File: config.mk
export PLATFORM = ihp-sg13g2
export DESIGN_NAME = riscv_fetch_queue
export DESIGN_NICKNAME = d
export VERILOG_FILES = /design/src/rtl/riscv_fetch_queue_pkg.sv /design/src/rtl/riscv_fetch_queue.sv
export SDC_FILE = /design/constraint.sdc
export NUM_CORES = 1
export LEC_CHECK = 0
export ABC_CLOCK_PERIOD_IN_PS = 1700
export BUFFER_PORTS_ARGS = -buffer_cell sg13g2_buf_2
export CAP_MARGIN = 0
export CORE_ASPECT_RATIO = 0.6
export CORE_MARGIN = 20
export CORE_UTILIZATION = 59
export CTS_BUF_LIST = sg13g2_buf_4 sg13g2_buf_8
export CTS_CLUSTER_DIAMETER = 120
export DETAILED_ROUTE_END_ITERATION = 10
export GPL_ROUTABILITY_DRIVEN = 0
export HOLD_SLACK_MARGIN = 0.12
export PLACE_DENSITY_LB_ADDON = 0.05
export SYNTH_ARGS = -nofsm -noshare
export SYNTH_HDL_FRONTEND = slang
export SYNTH_SLANG_ARGS = --single-unit
File: constraint.sdc
create_clock -name clock -period 1.7 [get_ports clock]
set_clock_uncertainty 0.1 [all_clocks]
set_input_delay 0 -clock clock [delete_from_list [all_inputs] [get_ports clock]]
set_output_delay 0 -clock clock [all_outputs]
set_load 0.02 [all_outputs]
File: src/rtl/riscv_fetch_queue_pkg.sv
// ----------------------------------------------------------------------------
// riscv_fetch_queue_pkg
// Shared types and defaults for the instruction fetch queue that sits between
// the fetch unit and the decoder.
//   FETCH_Q_DEPTH : default number of queue entries used by the core top level
//   FETCH_XLEN    : address / instruction width of the core
//   fetch_entry_t : one buffered fetch (PC + raw instruction word)
// ----------------------------------------------------------------------------
package riscv_fetch_queue_pkg;

    localparam int FETCH_Q_DEPTH = 4;
    localparam int FETCH_XLEN    = 32;

    typedef struct packed {
        logic [FETCH_XLEN-1:0] addr;
        logic [FETCH_XLEN-1:0] data;
    } fetch_entry_t;

endpackage

File: src/rtl/riscv_fetch_queue.sv
// ----------------------------------------------------------------------------
// riscv_fetch_queue
// DEPTH-entry FIFO of fetched instructions with valid/ready on both sides and
// a flush that discards everything buffered (branch redirect).
// Ports:
//   clock, reset          : rising-edge clock, synchronous active-high reset
//   flush                 : drop all entries; suppresses both handshakes
//   ifu_vld/ifu_rdy       : enqueue handshake, ifu_addr/ifu_data payload
//   deq_vld/deq_rdy       : dequeue handshake, deq_addr/deq_data head entry
//   count, full, empty    : occupancy status from registered pointers
// ----------------------------------------------------------------------------
module riscv_fetch_queue
    import riscv_fetch_queue_pkg::*;
#(
    parameter int DEPTH = FETCH_Q_DEPTH,
    parameter int XLEN  = FETCH_XLEN,
    parameter int CNT_W = $clog2(DEPTH) + 1
) (
    input  logic             clock,
    input  logic             reset,
    input  logic             flush,
    input  logic             ifu_vld,
    output logic             ifu_rdy,
    input  logic [XLEN-1:0]  ifu_addr,
    input  logic [XLEN-1:0]  ifu_data,
    output logic             deq_vld,
    input  logic             deq_rdy,
    output logic [XLEN-1:0]  deq_addr,
    output logic [XLEN-1:0]  deq_data,
    output logic [CNT_W-1:0] count,
    output logic             full,
    output logic             empty
);

    localparam int AW = $clog2(DEPTH);
    localparam logic [AW:0] PTR_ONE = (AW+1)'(1);

    // Pointers carry one extra wrap bit so full and empty are distinguishable.
    logic [AW:0] wp_q, wp_d;
    logic [AW:0] rp_q, rp_d;

    logic [DEPTH-1:0][XLEN-1:0] addr_q;
    logic [DEPTH-1:0][XLEN-1:0] data_q;

    logic enq, deq;

    assign empty = (wp_q == rp_q);
    assign full  = (wp_q[AW-1:0] == rp_q[AW-1:0]) && (wp_q[AW] != rp_q[AW]);
    assign count = CNT_W'(wp_q - rp_q);

    // Write side looks only at registered fullness: a full queue cannot take
    // a new entry even when the head leaves in the same cycle, which keeps
    // deq_rdy out of the ifu_rdy path.
    assign ifu_rdy  = !full && !flush;
    assign deq_vld  = !empty && !flush;
    assign deq_addr = addr_q[rp_q[AW-1:0]];
    assign deq_data = data_q[rp_q[AW-1:0]];

    assign enq = ifu_vld && ifu_rdy;
    assign deq = deq_vld && deq_rdy;

    always_comb begin
        wp_d = wp_q;
        rp_d = rp_q;
        if (flush) begin
            // Collapse onto the read pointer; storage is left as is.
            wp_d = rp_q;
        end else begin
            if (enq) wp_d = wp_q + PTR_ONE;
            if (deq) rp_d = rp_q + PTR_ONE;
        end
    end

    always_ff @(posedge clock) begin
        if (reset) begin
            wp_q <= '0;
            rp_q <= '0;
        end else begin
            wp_q <= wp_d;
            rp_q <= rp_d;
        end
    end

    // Storage has no reset; only the pointers define what is valid.
    always_ff @(posedge clock) begin
        if (enq) begin
            addr_q[wp_q[AW-1:0]] <= ifu_addr;
            data_q[wp_q[AW-1:0]] <= ifu_data;
        end
    end

endmodule
-- After elaboration in Yosys (flattened, before gate mapping)
Cells that the tools add are included.
- bits in registers: 262
- output and inout port bits: 71
- add/subtract/negate cells: 3
- magnitude comparators: 3
- equality and inequality tests: 3
- muxes and demuxes: 10
- bitwise logic cells: 1
- reductions and logical operators: 11
- operator list (cell ; number):
    128-bit bitwise mux ; 2
    32-bit binary-select mux with 2-bit select ; 2
    32-bit 2-to-1 mux ; 3
    32-bit demux with 2-bit select ; 1
    3-bit by 1-bit adder with 3-bit output (second input constant) ; 2
    1-bit logical AND ; 6
    2-bit by 3-bit < comparator with 1-bit output (second input constant) ; 2
    3-bit 2-to-1 mux ; 2
    3-bit equality test ; 1
    1-bit zero test ; 3
    3-bit subtractor ; 1
    2-bit equality test ; 1
    2-bit by 1-bit greater-or-equal comparator with 1-bit output (second input constant) ; 1
    2-bit AND reduction ; 1
    2-bit nonzero test ; 1
    1-bit inequality test ; 1
    1-bit inverter ; 1

-- Depth between registers and ports, before layout
Gate-level depths: netlist of run 1.
- depth after elaboration: 7
- depth in mapped cells: 7

-- Worst setup path after synthesis of run 1
Ideal clock, no wire load.
- path kind: reg-to-reg
- start: register rp_q[0]
- end: register addr_q[100] (netlist name)
- arrival: 1.273 ns
- data required time: 1.478 ns
- setup slack: 0.206 ns
- stages on the path, launching flop included: 8
- path buffers: 3
- period minus slack after synthesis: 1.494 ns
- cell sequence: dfrbpq_1 -> buf_8 -> xor2_1 -> nor3_2 -> or4_1 -> buf_8 -> buf_16 -> mux2_1
- word-level cells in the longest chain between the ends: 5
- ends and longest elaborated chain (item ; line ; text):
    from (decl) ; riscv_fetch_queue.sv:40 ; logic [AW:0] rp_q, rp_d;
    from (signal assigned) ; riscv_fetch_queue.sv:80 ; rp_q <= rp_d;
    2-bit equality test ; riscv_fetch_queue.sv:48 ; assign full = (wp_q[AW-1:0] == rp_q[AW-1:0]) && (wp_q[AW] != rp_q[AW]);
    1-bit logical AND ; riscv_fetch_queue.sv:48 ;
    net full ; riscv_fetch_queue.sv:31 ; output logic full,
    1-bit zero test ; riscv_fetch_queue.sv:54 ; assign ifu_rdy = !full && !flush;
    1-bit logical AND ; riscv_fetch_queue.sv:54 ;
    1-bit logical AND ; riscv_fetch_queue.sv:59 ; assign enq = ifu_vld && ifu_rdy;
    to (signal, indexed assignment) ; riscv_fetch_queue.sv:87 ; addr_q[wp_q[AW-1:0]] <= ifu_addr;
    to (decl) ; riscv_fetch_queue.sv:42 ; logic [DEPTH-1:0][XLEN-1:0] addr_q;
The timed path passes the listed nets, and every way through them passes these cells.
A chain may end at the register's enable or synchronous reset.

-- Worst setup path in the final report of run 1
- start: register wp_q[1]
- end: register addr_q[65] (netlist name)
- word-level cells in the longest chain between the ends: 5
- elaborated cells between the ends (all ways): 11
- ends and longest elaborated chain (item ; line ; text):
    from (decl) ; riscv_fetch_queue.sv:39 ; logic [AW:0] wp_q, wp_d;
    from (signal assigned) ; riscv_fetch_queue.sv:79 ; wp_q <= wp_d;
    2-bit by 3-bit < comparator with 1-bit output (implied by the code), or another cell as far along ; riscv_fetch_queue.sv:87 ;
    1-bit logical AND, on equally long branches ; riscv_fetch_queue.sv:87, riscv_fetch_queue.sv:48 ;
    32-bit 2-to-1 mux (implied by the code) / 1-bit zero test (equally long branches) ; riscv_fetch_queue.sv:87, riscv_fetch_queue.sv:54 ;
    32-bit demux with 2-bit select / 1-bit logical AND (equally long branches) ; riscv_fetch_queue.sv:87, riscv_fetch_queue.sv:54 ;
    128-bit bitwise mux / 1-bit logical AND (equally long branches) ; riscv_fetch_queue.sv:87, riscv_fetch_queue.sv:59 ;
Parallel ways exist; a longest one is shown, timed or not.

==> impl_metrics.env, run 1 <==
export IMPL_start_util=0.610
export IMPL_num_vias=6834
export IMPL_run_status="finished clean"
export IMPL_drc_errors=0
export IMPL_layout_worst_path_cycle_share=0.952
export IMPL_seq_area_frac_synth=0.593
export IMPL_die_height_um=188
export IMPL_pin_count_of_the_biggest_net_entering_global_routing=9
export IMPL_place_port_buffers=139
export IMPL_drt_antenna_violating_nets=0
export IMPL_floorplan_io_pins=140
export IMPL_report_final_setup_viol=0
export IMPL_slew_viol_final=0
export IMPL_irDropWorstVdd_v=0.00730
export IMPL_detailedRoute_firstIterationViolations=219
export IMPL_power_total_uw=19400
export IMPL_slew_headroom=0.888
export IMPL_crit_path_max_fanout=8
export IMPL_arrival_ps=1670
export IMPL_root_buffer="buf_8"
export IMPL_yosysMostFrequentCell="dfrbpq_1"
export IMPL_cts_buffer_count=42
export IMPL_drive_gt1_frac=0.190
export IMPL_post_drt_via_cell_ratio=5.48
export IMPL_worstPathCellList="buf_1 -> inv_1 -> nor4_2 -> buf_8 -> buf_1 -> mux2_1"
export IMPL_grt_antenna_before_repair=0
export IMPL_tap_cell_count=0
export IMPL_grt_use_total=0.0851
export IMPL_fmax_mhz=618
export IMPL_yosysTopAreaCellShare=0.593
export IMPL_max_stage_delay_ps=250
export IMPL_share_clk_of_total_power=0.188
export IMPL_grt_setup_unrepaired="no"
export IMPL_yosys_area_top_type="dfrbpq_1"
export IMPL_synth_seq_cells=262
export IMPL_post_cts_setup_buffers=0
export IMPL_ctsHtreeMaxLevel=3
export IMPL_drv_fanout=0
export IMPL_synthesis_area_um2=21600
export IMPL_die_width_um=287
export IMPL_worst_setup_hold_path_clk_slew_ps=30
export IMPL_post_dp_hpwl_mm=26.6
export IMPL_tightestPinTransition_ps=281
export IMPL_drt_first_pass_iters=4
export IMPL_critPathSlowestCell="buf_1"
export IMPL_routed_wirelength_mm=35.5
export IMPL_synth_top_cells_by_count="dfrbpq_1, mux2_1, mux4_1"
export IMPL_ys_top_cells_by_area="dfrbpq_1, mux2_1, mux4_1"
export IMPL_design_core_area_um2=35400
export IMPL_timing_critical_path_mode_cell="buf_1"
export IMPL_hold_slack_ps=202
export IMPL_startpoint_type="flop"
export IMPL_design_die_area_um2=54100
export IMPL_cts_num_sinks=262
export IMPL_synthesis_instances=698
export IMPL_timing_critical_path_required_ps=1760
export IMPL_postSynthAreaPerCell_um2=31.0
export IMPL_totalNegativeSetupSlack_ps=0
export IMPL_crit_type="reg -> reg"
export IMPL_area_delta_synth_final_pct=24.0
export IMPL_swShare=0.202
export IMPL_rows=38
export IMPL_num_nets_final=1310
export IMPL_n_antenna_cell=0
export IMPL_share_comb_of_total_power=0.230
export IMPL_maxCapViolCount=0
export IMPL_global_route_wire_length_before_repair_mm=54.5
export IMPL_ys_dominant_reg_cell="dfrbpq_1"
export IMPL_wire_per_inst_um=28.4
export IMPL_power_density_of_the_placed_cells_nw_per_um2=725
export IMPL_final_hold_violation_count=0
export IMPL_worstSetupEndpointType="flop"
export IMPL_cts_tree="done"
export IMPL_clk_path_buf_depth=3
export IMPL_period_minus_slack_ps=1620
export IMPL_synth_warnings=1
export IMPL_p_leak_uw=0.739
export IMPL_worstSkewPairLatency_ps=280
export IMPL_synth_lib_cells_used_distinct=29
export IMPL_cellInternalPower_uw=15500
export IMPL_hold_class="in -> reg"
export IMPL_p_seq_frac=0.582
export IMPL_grt_overflow_total=0
export IMPL_grt_pass1_vias=7778
export IMPL_switchingPower_uw=3930
repair_timing:
item | CTS | global route
gates resized for setup | 10 | 7
endpoints found under the setup margin | 36 | 39
endpoints found under the hold margin | 262 | 0
hold buffers | 71 | 0
cells by family after synthesis:
logic type,after synthesis,synth area share
mux,324,0.331
flops,262,0.593
buf+inv,56,0.0476
simple gates,37,0.0177
compound gates,11,0.00537
xor+xnor,7,0.00470
other cells,1,0.000336
worst max-delay path: cells and delay by family (launching register included):
| family | cells | cell delay, ps |
|---|---|---|
| and+or+nand+nor | 1 | 220 |
| muxes | 1 | 230 |
| buffers and inverters | 4 | 760 |
| DFF | 1 | 190 |
final cells by class:
class,count,area (um2)
clock inverters,1,7.26
repair buffers,290,3140
flip-flops and latches,262,12800
clock buffers,49,1160
tie cells,262,1900
inverters,4,21.8
fillers,1392,8620
multi-input cells,379,7760
cells in the final DEF, fill, tap and decap left out, types with 4 or more instances in the layout:
| master | netlist | routed |
|---|---|---|
| a21oi_1 | 7 | 7 |
| buf_1 | 14 | 37 |
| buf_2 | 7 | 174 |
| buf_4 | 2 | 6 |
| buf_8 | 23 | 51 |
| dfrbpq_1 | 262 | 262 |
| dlygate4sd3_1 | 0 | 71 |
| inv_1 | 4 | 4 |
| mux2_1 | 260 | 260 |
| mux4_1 | 64 | 64 |
| nand2_1 | 6 | 6 |
| nor2_1 | 8 | 8 |
| nor2b_1 | 4 | 4 |
| nor4_1 | 5 | 5 |
| tiehi | 1 | 262 |
| xnor2_1 | 4 | 4 |
final timing paths:
kind                                           start                   end  slack, ps  cells past startpoint
worst max-delay path            wp_q[1]$_SDFFE_PP0P_  addr_q[65]$_DFFE_PP_         80                      6
worst min-delay path                     ifu_addr[2]  addr_q[66]$_DFFE_PP_        200                      3
worst max register to register  wp_q[1]$_SDFFE_PP0P_  addr_q[65]$_DFFE_PP_         80                      6
worst min register to register  data_q[70]$_DFFE_PP_  data_q[70]$_DFFE_PP_        220                      1
routing by layer:
| layer | track usage | wire (um) |
|---|---|---|
| Metal5 | 0 | 0 |
| Metal4 | 0 | 94 |
| Metal3 | 0.152 | 17200 |
| Metal2 | 0.192 | 18200 |
through the flow:
stage / util / worst slack, ps / cells / area, um2
final: 0.757 / 81.8 / 1247 / 26800
after global routing: 0.757 / 0.935 / 1247 / 26800
after CTS: 0.756 / 11.1 / 1247 / 26800
after detailed placement: 0.690 / 98.2 / 1126 / 24500
after global placement: 0.690 / 132 / 1126 / 24500
after floorplan: - / 206 / 959 / 23500
flip-flops by register name, indices dropped and copies added, names as in the netlist:
| register | cells |
|---|---|
| data_q | 128 |
| rp_q | 3 |
| addr_q | 128 |
| wp_q | 3 |
power groups by stage:
stage               Combinational (uW)  Sequential (uW)  Clock (uW)
finish                            4460            11300        3650
global route                      4770            11500        3930
CTS                               4520            11300        3700
detailed placement                4370            11400           0
global placement                  4340            11400           0
floorplan                         3260            11100           0
No activity file was read; power rests on OpenSTA's default activity.
==> run 2: changes to the inputs <==
CORE_MARGIN = 22   (was 20)
==> impl_metrics.env, run 2 (same netlist as run 1, synthesis figures left out) <==
export IMPL_report_final_setup_viol=0
export IMPL_design_die_area_um2=56000
export IMPL_wire_per_inst_um=28.5
export IMPL_share_clk_of_total_power=0.189
export IMPL_switchingPower_uw=3910
export IMPL_share_comb_of_total_power=0.229
export IMPL_global_route_wire_length_before_repair_mm=55.1
export IMPL_fmax_mhz=627
export IMPL_num_nets_final=1309
export IMPL_area_delta_synth_final_pct=24.2
export IMPL_ff2ff_path_depth=6
export IMPL_p_leak_uw=0.802
export IMPL_crit_family="buffers and inverters"
export IMPL_grt_antenna_before_repair=0
export IMPL_grt_overflow_total=0
export IMPL_min_path_cells=3
export IMPL_slew_headroom=0.829
export IMPL_post_dp_hpwl_mm=26.7
export IMPL_post_drt_via_cell_ratio=5.45
export IMPL_final_hold_violation_count=0
export IMPL_ctsHtreeMaxLevel=3
export IMPL_layoutNonFillerInstCount=1246
export IMPL_grt_use_total=0.0837
export IMPL_startpoint_type="flop"
export IMPL_irDropWorstVdd_v=0.0101
export IMPL_cts_buffer_count=42
export IMPL_critPathSlowestCell="dfrbpq_1"
export IMPL_cellInternalPower_uw=15500
export IMPL_arrival_ps=1490
export IMPL_drt_first_pass_iters=4
export IMPL_maxCapViolCount=0
export IMPL_place_inst=1126
export IMPL_hold_class="in -> reg"
export IMPL_rows=39
export IMPL_worstSetupEndpointType="output pin"
export IMPL_routed_wirelength_mm=35.5
export IMPL_design_area_um2=26900
export IMPL_timing_critical_path_mode_cell="buf_2"
export IMPL_fillerInstances=1437
export IMPL_drt_antenna_violating_nets=0
export IMPL_layout_cells_most_common_list="dfrbpq_1, tiehi, mux2_1"
export IMPL_post_route_worst_setup_slack_ps=106
export IMPL_cp_num_cells=5
export IMPL_swShare=0.201
export IMPL_worstSkewPairLatency_ps=270
export IMPL_grt_pass1_vias=7948
export IMPL_num_vias=6785
export IMPL_pin_count_of_the_biggest_net_entering_global_routing=9
export IMPL_floorplan_io_pins=140
export IMPL_start_util=0.595
export IMPL_max_stage_delay_ps=270
export IMPL_design_core_area_um2=36400
export IMPL_n_antenna_cell=0
export IMPL_dpl_instance_area_um2=24500
export IMPL_drv_fanout=0
export IMPL_dp_worst_setup_slack_ps=44.3
export IMPL_die_height_um=192
export IMPL_r2r_slack_ps=120
export IMPL_crit_buf_inv=4
export IMPL_cts_num_sinks=262
export IMPL_crit_type="reg -> out"
export IMPL_drc_errors=0
export IMPL_worst_setup_hold_path_clk_slew_ps=30
export IMPL_worstPathCellList="buf_2 -> buf_1 -> buf_2 -> mux4_1 -> buf_2"
export IMPL_root_buffer="buf_8"
export IMPL_clk_path_buf_depth=3
export IMPL_timing_critical_path_required_ps=1600
export IMPL_die_width_um=291
export IMPL_period_minus_slack_ps=1590
export IMPL_place_port_buffers=139
export IMPL_run_status="finished clean"
export IMPL_tightestPinTransition_ps=429
export IMPL_p_seq_frac=0.582
export IMPL_detailedRoute_firstIterationViolations=233
export IMPL_drive_gt1_frac=0.193
export IMPL_cts_tree="done"
export IMPL_power_density_of_the_placed_cells_nw_per_um2=722
export IMPL_layout_worst_path_cycle_share=0.938
export IMPL_slew_viol_final=0
export IMPL_crit_path_max_fanout=8
export IMPL_tap_cell_count=0
==> run 2: changes by cell type in the layout (fill, tap and decap cells not counted) <==
cell / change
buf_1: -2
buf_2: -1
buf_4: -1
buf_8: +4
dlygate4sd3_1: -1
or4_1: -1
or4_2: +1
==> run 2: stage by stage <==
step / setup TNS, ps / hold WS (ps) / total power (uW) / util
final: 0 / 203 / 19400 / 0.739
after global routing: -6.96 / 183 / 20100 / 0.739
after detailed placement: 0 / 117 / 15800 / 0.674
after global placement: 0 / 114 / 15700 / 0.674
after CTS: 0 / 177 / 19500 / 0.738
after floorplan: 0 / 29.1 / 14400 / -
==> run 2: final cells by class <==
| class | instances | area, um2 | area share |
|---|---|---|---|
| Multi-Input combinational cell | 379 | 7760 | 0.289 |
| Sequential cell | 262 | 12800 | 0.478 |
| Clock inverter | 1 | 7.26 | 0.000270 |
| Inverter | 4 | 21.8 | 0.000811 |
| Timing Repair Buffer | 289 | 3180 | 0.118 |
| Clock buffer | 49 | 1160 | 0.0430 |
| Tie cell | 262 | 1900 | 0.0708 |
==> run 2: final timing paths <==
kind                                        endpoint            startpoint
worst max-delay path                    deq_data[18]  rp_q[1]$_SDFFE_PP0P_
worst min register to register  data_q[69]$_DFFE_PP_  data_q[69]$_DFFE_PP_
worst min-delay path            data_q[54]$_DFFE_PP_          ifu_data[22]
worst max register to register  data_q[93]$_DFFE_PP_  rp_q[1]$_SDFFE_PP0P_
==> run 2: timing repair <==
| item | 4_1_cts | 5_1_grt |
|---|---|---|
| resized for setup | 9 | 14 |
| setup endpoints to repair | 47 | 114 |
| setup buffers | 0 | 0 |
| hold endpoints to repair | 262 | 0 |
| hold buffers | 70 | 0 |
| pin swaps | 0 | 0 |
==> run 2: per-layer routing <==
metal	vias to the layer above	wire length, um	track usage
Metal2	3052	18700	0.194
Metal4	2	56	0
Metal1	3716	-	-
Metal5	-	0	0
Metal3	15	16700	0.146
==> run 2: power groups by stage <==
stage | clock, uW | combinational [uW] | sequential [uW]
2_1_floorplan | 0 | 3260 | 11100
4_1_cts | 3700 | 4510 | 11300
6_report | 3660 | 4450 | 11300
3_3_place_gp | 0 | 4330 | 11400
5_1_grt | 3910 | 4780 | 11400
3_5_place_dp | 0 | 4380 | 11400
==> run 2: worst reg2reg max path: stages, from the launching register on <==
cell	delay, ps
dfrbpq_1	270
xor2_1	210
nor3_2	110
nor4_2	180
buf_2	210
buf_2	200
mux2_1	190
==> run 3: changes to the inputs <==
CORE_MARGIN = 18   (was 22)
RECOVER_POWER = 50   (was not set)
==> impl_metrics.env, run 3 (same netlist as run 1, synthesis figures left out) <==
export IMPL_run_status="finished clean"
export IMPL_startpoint_type="flop"
export IMPL_fillerInstances=1333
export IMPL_pin_count_of_the_biggest_net_entering_global_routing=9
export IMPL_clk_path_buf_depth=3
export IMPL_period_minus_slack_ps=1620
export IMPL_area_delta_synth_final_pct=24.1
export IMPL_start_util=0.610
export IMPL_rows=38
export IMPL_floorplan_io_pins=140
export IMPL_share_clk_of_total_power=0.188
export IMPL_detail_route_wirelength_metal2_mm=18.0
export IMPL_hp_start="ifu_addr[7]"
export IMPL_timing_critical_path_required_ps=1600
export IMPL_hold_slack_ps=201
export IMPL_tap_cell_count=0
export IMPL_dpl_instance_area_um2=24500
export IMPL_num_vias=6768
export IMPL_dr_wl_metal3_mm=16.7
export IMPL_crit_path_max_fanout=8
export IMPL_power_total_uw=19400
export IMPL_cellInternalPower_uw=15500
export IMPL_slew_headroom=0.828
export IMPL_slew_viol_final=0
export IMPL_grt_overflow_total=0
export IMPL_power_density_of_the_placed_cells_nw_per_um2=722
export IMPL_layout_cells_most_common_list="dfrbpq_1, tiehi, mux2_1"
export IMPL_post_drt_via_cell_ratio=5.41
export IMPL_root_buffer="buf_8"
export IMPL_design_core_area_um2=35400
export IMPL_wire_per_inst_um=27.9
export IMPL_die_width_um=283
export IMPL_grt_antenna_before_repair=0
export IMPL_p_seq_frac=0.584
export IMPL_worstSkewPairLatency_ps=280
export IMPL_metal4WireLength_um=162
export IMPL_drv_fanout=0
export IMPL_place_inst=1131
export IMPL_drc_errors=0
export IMPL_detailedRoute_firstIterationViolations=223
export IMPL_drive_gt1_frac=0.181
export IMPL_route_top_layer_used="Metal4"
export IMPL_timing_critical_path_from="rp_q[0]$_SDFFE_PP0P_"
export IMPL_ctsHtreeMaxLevel=3
export IMPL_n_antenna_cell=0
export IMPL_share_comb_of_total_power=0.228
export IMPL_place_port_buffers=139
export IMPL_switchingPower_uw=3890
export IMPL_end_point_of_the_worst_hold_path="addr_q[71]$_DFFE_PP_"
export IMPL_p_leak_uw=0.747
export IMPL_grt_pass1_vias=7900
export IMPL_arrival_ps=1520
export IMPL_design_area_um2=26800
export IMPL_post_dp_hpwl_mm=26.3
export IMPL_worstSetupEndpointType="output pin"
export IMPL_maxCapViolCount=0
export IMPL_grt_setup_unrepaired="yes"
export IMPL_cts_tree="done"
export IMPL_layoutNonFillerInstCount=1250
export IMPL_crit_type="reg -> out"
export IMPL_num_nets_final=1313
export IMPL_ff2ff_path_depth=6
export IMPL_r2r_slack_ps=90
export IMPL_cts_buffer_count=42
export IMPL_worst_setup_hold_path_clk_slew_ps=30
export IMPL_irDropWorstVdd_v=0.00837
export IMPL_drt_first_pass_iters=4
export IMPL_min_path_cells=3
export IMPL_design_die_area_um2=52200
export IMPL_r2r_start="rp_q[0]$_SDFFE_PP0P_"
export IMPL_global_route_wire_length_before_repair_mm=54.0
export IMPL_cts_num_sinks=262
export IMPL_crit_reg2reg_capture="addr_q[88]$_DFFE_PP_"
export IMPL_drt_antenna_violating_nets=0
export IMPL_grt_use_total=0.0872
export IMPL_hold_class="in -> reg"
export IMPL_swShare=0.201
export IMPL_fmax_mhz=616
export IMPL_final_hold_violation_count=0
export IMPL_die_height_um=184
export IMPL_tightestPinTransition_ps=432
export IMPL_report_final_setup_viol=0
export IMPL_layout_worst_path_cycle_share=0.955
export IMPL_routed_wirelength_mm=34.9
## run 3: per-layer routing
| metal | vias up | GRT usage |
|---|---|---|
| Metal1 | 3717 | - |
| Metal2 | 3023 | 0.198 |
| Metal3 | 28 | 0.155 |
| Metal4 | 0 | 0 |
| Metal5 | - | 0 |
## run 3: area by class of cell
| class | instances | area [um2] | share of cell area |
|---|---|---|---|
| sequential | 262 | 12800 | 0.478 |
| inverter | 4 | 21.8 | 0.000811 |
| multi-input combinational | 379 | 7750 | 0.289 |
| tie | 262 | 1900 | 0.0709 |
| clock inverter | 1 | 7.26 | 0.000270 |
| clock buffer | 49 | 1160 | 0.0431 |
| timing repair buffer | 293 | 3170 | 0.118 |
## run 3: what timing repair did
action                                 in CTS  in global routing
pin swaps                                   0                  0
setup buffers                               0                  0
setup endpoints to repair                  21                 29
resized for setup                           8                  3
hold buffers                               69                  0
endpoints found under the hold margin     262                  0
## run 3: worst max-delay path by stage
stage	to	slack, ps	depth (start not counted)
after floorplan	addr_q[100]$_DFFE_PP_	210	7
after global placement	deq_data[0]	130	6
after detailed placement	deq_data[0]	110	6
after CTS	deq_data[21]	3	4
after global routing	deq_data[4]	-40	6
final	deq_addr[29]	80	4
## run 3: power by group through the flow
stage / sequential (uW) / combinational, uW / clock (uW)
floorplan: 11100 / 3260 / 0
global placement: 11400 / 4310 / 0
detailed placement: 11400 / 4350 / 0
CTS: 11300 / 4480 / 3680
global route: 11400 / 4740 / 3890
finish: 11300 / 4420 / 3650
## run 3: metrics by stage
| step | TNS (ps) | util | setup slack, ps |
|---|---|---|---|
| 6_report | 0 | 0.757 | 75.8 |
| 4_1_cts | 0 | 0.757 | 2.83 |
| 5_1_grt | -607 | 0.757 | -35.1 |
| 2_1_floorplan | 0 | - | 206 |
| 3_5_place_dp | 0 | 0.692 | 107 |
| 3_3_place_gp | 0 | 0.692 | 129 |
## run 3: worst max-delay path, stage by stage (launching register included)
cell	delay, ps
dfrbpq_1	230
buf_1	330
buf_2	300
mux4_1	290
buf_2	110
